$ cat src/rtl/control_unit.sv
// Hardwired sequencer for the datapath: fetch T0-T2, decode IR,
// then sequence ALU, mul/div, mfhi/mflo, nop and halt execute steps.
module control_unit (
    input  logic        clk,
    input  logic        clr,
    input  logic [31:0] ir,
    output logic        PCout,
    output logic        incPC,
    output logic        MARin,
    output logic        PCin,
    output logic        Read,
    output logic        MDRin,
    output logic        MDRout,
    output logic        IRin,
    output logic        Yin,
    output logic        Zin,
    output logic        ZLowOut,
    output logic        ZHighOut,
    output logic        HIin,
    output logic        LOin,
    output logic        HIout,
    output logic        LOout,
    output logic [15:0] Rin,
    output logic [15:0] Rout,
    output logic [4:0]  alu_op,
    output logic        run,
    output logic [15:0] instr_count
);

    typedef enum logic [3:0] {
        S_RESET = 4'd0,
        S_T0    = 4'd1,
        S_T1    = 4'd2,
        S_T2    = 4'd3,
        S_T3    = 4'd4,
        S_T4    = 4'd5,
        S_T5    = 4'd6,
        S_T6    = 4'd7,
        S_HALT  = 4'd8
    } state_t;

    state_t      state;
    logic [15:0] cnt_q;

    logic [4:0] opcode;
    logic [3:0] ra;
    logic [3:0] rb;
    logic [3:0] rc;
    logic       is_alu;
    logic       is_md;
    logic       is_mfhi;
    logic       is_mflo;
    logic       is_halt;
    logic       unused_ir;

    assign opcode    = ir[31:27];
    assign ra        = ir[26:23];
    assign rb        = ir[22:19];
    assign rc        = ir[18:15];
    assign unused_ir = ^ir[14:0];

    assign is_alu  = (opcode >= 5'd3) && (opcode <= 5'd11);
    assign is_md   = (opcode == 5'd15) || (opcode == 5'd16);
    assign is_mfhi = (opcode == 5'd24);
    assign is_mflo = (opcode == 5'd25);
    assign is_halt = (opcode == 5'd27);

    assign instr_count = cnt_q;

    // State sequencing and retired-instruction counting
    always_ff @(posedge clk or negedge clr) begin
        if (!clr) begin
            state <= S_RESET;
            cnt_q <= 16'd0;
        end else begin
            unique case (state)
                S_RESET: state <= S_T0;
                S_T0:    state <= S_T1;
                S_T1:    state <= S_T2;
                S_T2:    state <= S_T3;
                S_T3: begin
                    if (is_alu || is_md) begin
                        state <= S_T4;
                    end else if (is_halt) begin
                        state <= S_HALT;
                    end else begin
                        state <= S_T0;
                        cnt_q <= cnt_q + 16'd1;
                    end
                end
                S_T4:    state <= S_T5;
                S_T5: begin
                    if (is_md) begin
                        state <= S_T6;
                    end else begin
                        state <= S_T0;
                        cnt_q <= cnt_q + 16'd1;
                    end
                end
                S_T6: begin
                    state <= S_T0;
                    cnt_q <= cnt_q + 16'd1;
                end
                S_HALT:  state <= S_HALT;
                default: state <= S_RESET;
            endcase
        end
    end

    // Per-state strobe decode from the current state and IR fields
    always_comb begin
        PCout    = 1'b0;
        incPC    = 1'b0;
        MARin    = 1'b0;
        PCin     = 1'b0;
        Read     = 1'b0;
        MDRin    = 1'b0;
        MDRout   = 1'b0;
        IRin     = 1'b0;
        Yin      = 1'b0;
        Zin      = 1'b0;
        ZLowOut  = 1'b0;
        ZHighOut = 1'b0;
        HIin     = 1'b0;
        LOin     = 1'b0;
        HIout    = 1'b0;
        LOout    = 1'b0;
        Rin      = 16'd0;
        Rout     = 16'd0;
        alu_op   = 5'd0;
        run      = (state != S_HALT);
        unique case (state)
            S_T0: begin
                PCout = 1'b1;
                MARin = 1'b1;
                incPC = 1'b1;
                Zin   = 1'b1;
            end
            S_T1: begin
                ZLowOut = 1'b1;
                PCin    = 1'b1;
                Read    = 1'b1;
                MDRin   = 1'b1;
            end
            S_T2: begin
                MDRout = 1'b1;
                IRin   = 1'b1;
            end
            S_T3: begin
                if (is_alu) begin
                    Rout = 16'd1 << rb;
                    Yin  = 1'b1;
                end else if (is_md) begin
                    Rout = 16'd1 << ra;
                    Yin  = 1'b1;
                end else if (is_mfhi) begin
                    HIout = 1'b1;
                    Rin   = 16'd1 << ra;
                end else if (is_mflo) begin
                    LOout = 1'b1;
                    Rin   = 16'd1 << ra;
                end
            end
            S_T4: begin
                if (is_alu) begin
                    Rout   = 16'd1 << rc;
                    alu_op = opcode;
                    Zin    = 1'b1;
                end else if (is_md) begin
                    Rout   = 16'd1 << rb;
                    alu_op = opcode;
                    Zin    = 1'b1;
                end
            end
            S_T5: begin
                ZLowOut = 1'b1;
                if (is_md) begin
                    LOin = 1'b1;
                end else begin
                    Rin = 16'd1 << ra;
                end
            end
            S_T6: begin
                ZHighOut = 1'b1;
                HIin     = 1'b1;
            end
            default: begin
            end
        endcase
    end

endmodule

$ cat config.mk
export PLATFORM = asap7
export DESIGN_NAME = control_unit
export DESIGN_NICKNAME = d
export VERILOG_FILES = /design/src/rtl/control_unit.sv
export SDC_FILE = /design/constraint.sdc
export NUM_CORES = 1
export LEC_CHECK = 0
export ABC_AREA = 0
export BUFFER_PORTS_ARGS = -buffer_cell BUFx2_ASAP7_75t_R
export CAP_MARGIN = 20
export CELL_PAD_IN_SITES_DETAIL_PLACEMENT = 1
export CELL_PAD_IN_SITES_GLOBAL_PLACEMENT = 2
export CORE_ASPECT_RATIO = 1.2
export CORE_MARGIN = 2
export CORE_UTILIZATION = 25
export CORNER = WC
export CTS_BUF_LIST = BUFx8_ASAP7_75t_R
export CTS_CLUSTER_DIAMETER = 10
export DETAILED_ROUTE_END_ITERATION = 8
export GPL_TIMING_DRIVEN = 0
export PLACE_DENSITY_LB_ADDON = 0.1
export SYNTH_ARGS = -nofsm -noshare
export SYNTH_HDL_FRONTEND = slang
export SYNTH_SLANG_ARGS = --single-unit
$ cat constraint.sdc
# times in ps, capacitances in fF
create_clock -name clk -period 1280 [get_ports clk]
set_input_delay 128 -clock clk [delete_from_list [all_inputs] [get_ports clk]]
set_output_delay 128 -clock clk [all_outputs]
set_load 2 [all_outputs]
### Yosys cells after proc, flatten, opt, wreduce, memory -nomap -nowiden

Cells that the tools add are included.

* add/sub/neg operators: 1
* order comparisons: 2
* mux-type cells: 41
* eq/ne operators: 17
* shifts and indexed selects: 3
* reductions and logical operators: 8

Operators with widths (count)
* two-way mux 16 bit: 12
* case mux 16 bit (2 select lines): 2
* case mux 16 bit (3 select lines): 1
* left shift 1 x 4 -> 16 bit (first input constant): 3
* case mux 4 bit (8 select lines): 1
* equality test 5 bit (second input constant): 4
* two-way mux 1 bit: 18
* adder 16 x 1 -> 16 bit (second input constant): 1
* equality test 4 x 3 -> 1 bit (second input constant): 4
* two-way mux 5 bit: 3
* equality test 4 x 2 -> 1 bit (second input constant): 2
* two-way mux 4 bit: 2
* inequality test 2 bit (second input constant): 3
* equality test 5 x 4 -> 1 bit (second input constant): 1
* >= comparator 5 x 2 -> 1 bit (second input constant): 1
* <= comparator 5 x 4 -> 1 bit (second input constant): 1
* equality test 4 x 1 -> 1 bit (second input constant): 1
* equality test 4 bit (second input constant): 1
* logical NOT 4 bit: 1
* inequality test 4 bit (second input constant): 1
* AND reduction 4 bit: 1
* OR reduction 2 bit: 2
* two-way mux 3 bit: 1
* nonzero test 3 bit: 1
* 3 further kinds: 4

* flip-flop bits (word level): 20
* logic and storage cells: 74
* bits of input ports: 34

### Longest topological paths before layout

Gate-level depths: netlist (run 1).

* word-level depth: 6
* mapped depth: 7

### Worst setup path after synthesis (run 1)

No wires, ideal clock.

* path type: reg2out
* start: register state[0]
* end: output port Rin[12]
* setup slack: 699.2 ps
* arrival: 452.8 ps
* cell stages (with the launch flop): 7
* data required time: 1152.0 ps
* buffers on the path: 1
* cells stage by stage: DFFASRHQNx1 > INVx4 > OR4x1 > OR5x1 > AOI21x1 > BUFx6f > AND3x2

* word-level cells in the longest chain between the ends: 2
* elaborated cells between the ends (all ways): 3
* classes of those cells: eq/ne: 2; mux: 1

Ends and longest elaborated chain
* from (decl): line 42 `state_t state;`
* from (signal assigned): line 73 `state <= S_RESET;`
* from (signal assigned): line 77 `S_RESET: state <= S_T0;`
* from (signal assigned): line 78 `S_T0: state <= S_T1;`
* equality test 4 x 3 -> 1 bit: line 132 `unique case (state)`
* case mux 16 bit (2 select lines) (*): line 132
* to (decl): line 23 `output logic [15:0] Rin,`

Mark *: on every way between the ends. The rest lies on a longest branch, timed or not.

### Worst setup path in the final report (run 1)

* start: register state[0]
* end: output port Rin[7]

The elaborated chain is that of the path after synthesis.

==> results.yml, run 1 <==
timing:
  maxSlewViolCount: 0
  worst_pin_slew_ps: 140
  timing.setup.tns_ps: 0
  period_needed_ps: 719
  finalSetupViolCount: 0
  finalCritPeriodShare_pct: 56.2
  finalHoldViolations: 0
  rsz0062_at_grt: "no"
  clock-skew-final_ps: 2.37
  maxSlewHeadroom_pct: 56.4
  max_freq_mhz: 1390
job:
  maxCapViolCount: 0
worst_setup_path:
  crit_fanout: 10
  endpoint_kind: "primary output"
  startpoint_type: "register"
  cp.arrival_ps: 591
  critical_path.cell_chain: "INVx4 -> OR4x1 -> OR5x1 -> AOI21x1 -> BUFx6f -> AND3x2 -> BUFx2"
  required_ps: 1152
  critPathKind: "reg2out"
  crit_buf_inv: 3
  cp_top_family: "simple AND/OR/NAND/NOR gates"
  crit_slowest_cell: "DFFASRHQNx1"
  slowest_delay_ps: 136
finish:
  mostFrequentLayoutCells: "119 x BUFx2, 38 x INVx1, 28 x AO32x1"
  final_common_cell: "BUFx2"
  num_antenna_cells: 0
  syn_to_final_growth_pct: 29.6
  drive_gt1_share_pct: 46.6
  utilization_pct: 33.6
  fin_nets: 442
route:
  drc: 0
  via_count: 3322
  wl_per_cell_um: 2.43
  dr.pass1.iters: 4
  vias_per_cell: 6.67
  drt_iter0_drc: 65
  antenna_left: 0
  drt_wl_total_um: 1210
global_route:
  grt_pass1_wl_um: 1820
  grt_use_m4_pct: 2.30
  grt.total_usage_pct: 5.79
  grt_pass1_vias: 3198
  grtUsagem3_pct: 12.2
  overflow: 0
  grtUsagem2_pct: 11.4
  busiest_layer: "M3"
  grt_max_degree: 21
clock_tree:
  clk_pin_slew_ps: 21
  cts.sinks: 20
  cts_tree: "done"
  post_cts_resized: 0
  numCtsBuffers: 3
  hold_buffers: 0
  worstSkewPairLatency_ps: 63
  clock-root-buffer: "BUFx8"
  clockBufferDepth: 2
  cts_setup_buffers: 0
  htree_levels: 1
synth:
  synth-seq-cells: 20
  syn_avg_cell_area_um2: 0.113
  ys_async_sr_fraction_pct: 100
  yosysWarnings: 1
  synth_cells: 301
  synth_cell_types: 35
  yosys_most_used_dff: "DFFASRHQNx1"
  syn_area_um2: 34.0
  ys_seq_area_share_pct: 22.3
placement:
  io_buffers: 83
  place.gp.congestion: 0.544
  dp_hpwl_um: 996
floorplan:
  fp.dieH_um: 16.8
  rows: 46
  die_w_um: 14.7
  io_pins: 104
  die_area_um2: 246
  initial_core_util_pct: 25.9
  core_area_um2: 131
outcome:
  outcome: "completed"
power:
  p_per_area_nw_per_um2: 2400
  ir_drop_mv: 0.916
  p_leak_nw: 561
worst_hold_path:
  min_path_type: "in2async"
==> flip-flops by register name (all words and copies together) (netlist names) <==
name and cells:
state 4, instr_count 16
==> path summary, 6_finish.rpt <==
kind	startpoint	to	slack, ps	cells past startpoint
worst max-delay path	state[0]	Rin[7]	561	7
worst min-delay path	clr	instr_count[15]	83	1
worst max register to register	state[3]	instr_count[1]	789	6
worst min register to register	instr_count[15]	instr_count[15]	101	2
max in group asynchronous	clr	instr_count[9]	1165	1
min in group clk	instr_count[15]	instr_count[15]	101	2
==> synthesized netlist by cell type, types with 3 or more instances <==
cell	n	share of area [%]
AOI21x1	3	1.0
AND4x1	6	1.8
AO22x1	6	2.3
OR4x1	11	3.3
OAI22x1	4	1.7
AND5x1	5	1.7
DFFASRHQNx1	20	22
NAND2x1	6	1.5
OR2x2	6	1.5
AND3x2	6	1.8
OA21x2	7	2.1
AO32x1	28	9.6
AND4x2	3	1.0
INVx1	38	4.9
XNOR2x2	13	6.1
OR5x1	6	2.1
OR3x1	18	4.6
BUFx2	36	7.7
NOR2x1	9	2.3
AND2x2	22	5.7
AND3x1	24	6.2
AO21x1	7	1.8
==> routing by layer <==
metal  share of wire [%]  routed length [um]
M6                     0                   0
M7                     0                   0
M3                    50                 607
M5                   5.5                  67
M2                    35                 429
M4                   8.8                 107
==> final cells by class <==
cell class | instances | area (um2)
Buffer | 38 | 2.89
Clock buffer | 3 | 0.525
Fill cell | 864 | 87.3
Inverter | 40 | 1.81
Multi-Input combinational cell | 202 | 21.7
Sequential cell | 20 | 7.58
Tap cell | 92 | 2.68
Tie cell | 20 | 0.875
Timing Repair Buffer | 83 | 6.05
==> kinds of logic after synthesis <==
logic type / after synthesis / share of synthesized area [%]
simple gates: 123 / 34.1
buf+inv: 78 / 13.8
xor+xnor: 15 / 7.15
compound gates: 64 / 22.5
other cells: 1 / 0.128
flops: 20 / 22.3
==> through the flow <==
stage	area (um2)	instances	hold WS [ps]	power, mW	setup slack [ps]
3_5_place_dp	43.6	495	102	0.0970	604
6_report	44.1	498	82.7	0.106	561
4_1_cts	44.1	498	85.9	0.108	556
3_3_place_gp	43.6	495	100	0.0968	601
5_1_grt	44.1	498	88.3	0.112	535
2_1_floorplan	34.9	320	99.8	0.0774	699
==> where the power goes <==
part           internal [mW]  switching, mW
clock                0.00625        0.00442
sequential            0.0243        0.00608
combinational         0.0304         0.0341
Power figures use the tool's default switching activity.
==> inputs of run 2 (changes only) <==
==> constraint.sdc (replaced) <==
# times in ps, capacitances in fF
create_clock -name clk -period 580 [get_ports clk]
set_input_delay 58 -clock clk [delete_from_list [all_inputs] [get_ports clk]]
set_output_delay 58 -clock clk [all_outputs]
set_load 2 [all_outputs]
==> run 2 against run 1 <==
Cell count is 2.0% higher; worst hold slack worse by 70 ps; clock-buffer cell count stayed put; wire length is 2.1% higher; core utilization is 1.0 points higher; global-route usage is 0.13 points higher; non-clock buffer count is 10 higher; sequential power is 110% higher; flip-flop and latch count stayed put.
==> results.yml, run 2 (same netlist as run 1, synthesis figures left out) <==
global_route:
  grt_max_degree: 21
  grt.total_usage_pct: 5.92
  overflow: 0
  grt_pass1_wl_um: 1860
  grt_pass1_vias: 3256
route:
  antenna_left: 0
  dr.pass1.iters: 4
  m4RoutedLength_um: 106
  drc: 0
  wl_m3_um: 625
  drt-m2-wl_um: 437
  drt_wl_total_um: 1240
  via_count: 3331
  drt_iter0_drc: 82
  vias_per_cell: 6.56
  wl_per_cell_um: 2.44
power:
  power.total_mw: 0.241
  p_per_area_nw_per_um2: 5300
  ir_drop_mv: 1.97
  p_leak_nw: 610
timing:
  timing.setup.tns_ps: 0
  holdWs_ps: 13.0
  finalCritPeriodShare_pct: 98.8
  worst_pin_slew_ps: 140
  finalSetupViolCount: 0
  rsz0062_at_grt: "yes"
  finalHoldViolations: 0
  maxSlewHeadroom_pct: 56.2
  maxSlewViolCount: 0
  period_needed_ps: 573
  max_freq_mhz: 1740
  clock-skew-final_ps: 2.39
worst_setup_path:
  crit_fanout: 6
  required_ps: 522
  r2r_end: "instr_count[1]"
  critPathKind: "reg2out"
  cp.arrival_ps: 515
  regToRegStartpoint: "state[2]"
  startpoint_type: "register"
  reg2reg_slack_ps: 76
  reg2reg_depth: 8
  endpoint_kind: "primary output"
outcome:
  outcome: "completed"
clock_tree:
  cts_tree: "done"
  htree_levels: 1
  worstSkewPairLatency_ps: 63
  numCtsBuffers: 3
  clockBufferDepth: 2
  hold_buffers: 0
  cts.sinks: 20
  clock-root-buffer: "BUFx8"
  clk_pin_slew_ps: 21
finish:
  drive_gt1_share_pct: 48.1
  fin_cells: 508
  fin_nets: 452
  num_antenna_cells: 0
  mostFrequentLayoutCells: "118 x BUFx2, 38 x INVx1, 28 x AO32x1"
  largest_reg_flops: 16
  final_common_cell: "BUFx2"
  fillers: 878
  syn_to_final_growth_pct: 33.6
job:
  maxCapViolCount: 0
floorplan:
  core_area_um2: 131
  initial_core_util_pct: 25.9
  rows: 46
  io_pins: 104
  die_w_um: 14.7
  fp.dieH_um: 16.8
  die_area_um2: 246
placement:
  dp_hpwl_um: 996
  io_buffers: 83
  dp.cells: 495
  place.gp.congestion: 0.544
worst_hold_path:
  min_path_type: "in2async"
## run 2: layout make-up
type,count,area (um2),share of cell area (%)
multi-input combinational,202,21.7,47.8
sequential,20,7.58,16.7
timing repair buffer,93,7.35,16.2
buffer,38,2.92,6.41
tap,92,2.68,5.90
inverter,40,1.81,3.98
tie,20,0.875,1.92
clock buffer,3,0.525,1.15
## run 2: routing by layer
| layer | global-route usage, % | up-vias | share of wire [%] |
|---|---|---|---|
| M1 | - | 1292 | - |
| M2 | 11.5 | 1791 | 35 |
| M3 | 12.7 | 191 | 51 |
| M4 | 2.30 | 57 | 8.6 |
| M5 | 2.15 | 0 | 5.4 |
| M6 | 0 | 0 | 0 |
| M7 | 0 | - | 0 |
## run 2: timing repair
action,in CTS,in global routing
gates resized for setup,2,19
gates cloned,1,0
endpoints found under the setup margin,16,13
pin swaps,3,1
setup buffers,8,1
## run 2: worst max-delay path by stage
stage,startpoint,slack [ps],to,depth (start not counted)
after detailed placement,state[0],1,Rin[7],7
after CTS,state[2],0.9,Rin[1],7
after global routing,state[2],-10,Rin[1],7
after global placement,state[0],3,Rin[12],7
final,state[2],7,Rin[1],7
after floorplan,state[0],69,Rin[12],6
## run 2: stage by stage
step	utilization [%]	setup WS, ps	area [um2]
2_1_floorplan	-	69.2	34.9
3_3_place_gp	33.2	3.07	43.6
3_5_place_dp	33.2	1.22	43.6
4_1_cts	34.1	0.919	44.8
5_1_grt	34.6	-10.4	45.5
6_report	34.6	6.76	45.5
## run 2: critical path: stages, from the launching register on
cell and delay, ps:
DFFASRHQNx1 100, BUFx6f 37, OR4x1 66, OR5x1 77, AOI21x1 49, BUFx3 51
AND3x2 45, BUFx6f 26
## run 2: report_power, final
part / switching [mW] / internal [mW]
Clock: 0.00979 / 0.0138
Combinational: 0.0792 / 0.0725
Sequential: 0.0115 / 0.0535
==> inputs of run 3 (changes only) <==
--- a/config.mk
+++ b/config.mk
@@ -19,6 +19,8 @@
 export DETAILED_ROUTE_END_ITERATION = 8
 export GPL_TIMING_DRIVEN = 0
 export PLACE_DENSITY_LB_ADDON = 0.1
+export REMOVE_ABC_BUFFERS = 1
+export SKIP_CTS_REPAIR_TIMING = 1
 export SYNTH_ARGS = -nofsm -noshare
 export SYNTH_HDL_FRONTEND = slang
 export SYNTH_SLANG_ARGS = --single-unit
==> run 3 against run 2 <==
Worst hold slack improved by 0.80 ps; combinational power down 9%; wire length decreased by 6.4%; sequential power up 2%; setup slack gained 8.1 ps; design area decreased by 6.3%; critical path type unchanged.
==> results.yml, run 3 (same netlist as run 1, synthesis figures left out) <==
global_route:
  grt.total_usage_pct: 5.38
  grt_pass1_wl_um: 1720
  overflow: 0
  grt_max_degree: 26
  grt_pass1_vias: 3110
floorplan:
  die_w_um: 14.7
  rows: 46
  fp.dieH_um: 16.8
  die_area_um2: 246
  io_pins: 104
  core_area_um2: 131
  initial_core_util_pct: 25.9
finish:
  regArea_um2: 7.58
  fin_cells: 474
  final_common_cell: "BUFx2"
  mostFrequentLayoutCells: "95 x BUFx2, 37 x INVx1, 28 x AO32x1"
  syn_to_final_growth_pct: 25.2
  largest_reg_flops: 16
  utilization_pct: 32.4
  fillers: 825
  fin_nets: 418
  drive_gt1_share_pct: 44.0
  num_antenna_cells: 0
  multi_input_area_um2: 21.9
clock_tree:
  clockBufferDepth: 2
  numCtsBuffers: 3
  htree_levels: 1
  clock-root-buffer: "BUFx8"
  cts_tree: "done"
  clk_pin_slew_ps: 22
  cts.sinks: 20
  worstSkewPairLatency_ps: 63
timing:
  finalHoldViolations: 0
  maxSlewHeadroom_pct: 22.8
  max_freq_mhz: 1770
  period_needed_ps: 565
  worst_pin_slew_ps: 247
  finalSetupViolCount: 0
  finalCritPeriodShare_pct: 97.4
  maxSlewViolCount: 0
  clock-skew-final_ps: 2.45
route:
  via_count: 3240
  drc: 0
  drt-m2-wl_um: 430
  wl_m3_um: 571
  antenna_left: 0
  drt_wl_total_um: 1160
  m4RoutedLength_um: 109
  vias_per_cell: 6.84
  drt_iter0_drc: 60
  wl_per_cell_um: 2.44
  dr.pass1.iters: 4
placement:
  dp.cells: 462
  dp_hpwl_um: 907
  io_buffers: 88
  place.gp.congestion: 0.527
power:
  p_per_area_nw_per_um2: 5340
  ir_drop_mv: 1.90
  p_leak_nw: 517
  power.total_mw: 0.228
worst_setup_path:
  crit_slowest_cell: "DFFASRHQNx1"
  critPathKind: "reg2out"
  cp.arrival_ps: 507
  startpoint_type: "register"
  crit_fanout: 16
  slowest_delay_ps: 105
  required_ps: 522
  critical_path.cell_chain: "INVx2 -> OR4x1 -> OR5x1 -> AOI21x1 -> BUFx6f -> AND4x2 -> BUFx2"
  endpoint_kind: "primary output"
outcome:
  outcome: "completed"
worst_hold_path:
  min_path_type: "in2async"
job:
  maxCapViolCount: 0
run 3: changes by cell type in the layout (fill, tap and decap cells not counted):
cell	delta
AND5x2	+1
INVx1	-1
AND5x1	-1
BUFx6f	-7
INVx2	+1
BUFx2	-23
BUFx3	-4
run 3: worst paths after layout:
kind	cells past startpoint	slack [ps]	end	startpoint
min reg2reg	2	101	instr_count[15]	instr_count[15]
max	7	15	Rin[0]	state[1]
min in group clk	3	80	state[3]	ir[28]
max in group asynchronous	1	534	instr_count[2]	clr
min	1	14	state[2]	clr
max reg2reg	6	78	instr_count[15]	state[3]
run 3: stage by stage:
stage / worst slack (ps) / instance area (um2) / setup TNS, ps / hold slack, ps
after CTS: -97.9 / 41.6 / -1316 / 17.6
after floorplan: 48.1 / 32.0 / 0 / 29.8
after global placement: -35.8 / 41.1 / -290 / 90.9
final: 14.8 / 42.6 / 0 / 13.8
after global routing: -1.67 / 42.6 / -1.67 / 19.0
after detailed placement: -31.0 / 41.1 / -226 / 90.4
run 3: critical path: cells and delay by family (launching register included):
family,cells,cell delay [ps]
AO/OA/AOI/OAI,1,25
buffers and inverters,3,108
flip-flops,1,105
AND/OR/NAND/NOR,3,202
run 3: report_power, final:
part,total [mW],internal [mW],switching [mW]
Sequential,0.0662,0.0535,0.0127
Combinational,0.138,0.0632,0.0742
Clock,0.0236,0.0138,0.00981
run 3: layout make-up:
class / instances / share of cell area [%]
multi-input combinational: 202 / 51.4
clock buffer: 3 / 1.23
timing repair buffer: 97 / 16.9
sequential: 20 / 17.8
tap: 92 / 6.29
tie: 20 / 2.05
inverter: 40 / 4.28
run 3: routing by layer:
layer | vias to the layer above | part of all wire [%] | global-route usage [%]
M1 | 1223 | - | -
M2 | 1784 | 37 | 10.8
M3 | 180 | 49 | 11.3
M4 | 53 | 9.4 | 2.38
M5 | 0 | 4.1 | 1.52
M6 | 0 | 0 | 0
M7 | - | 0 | 0
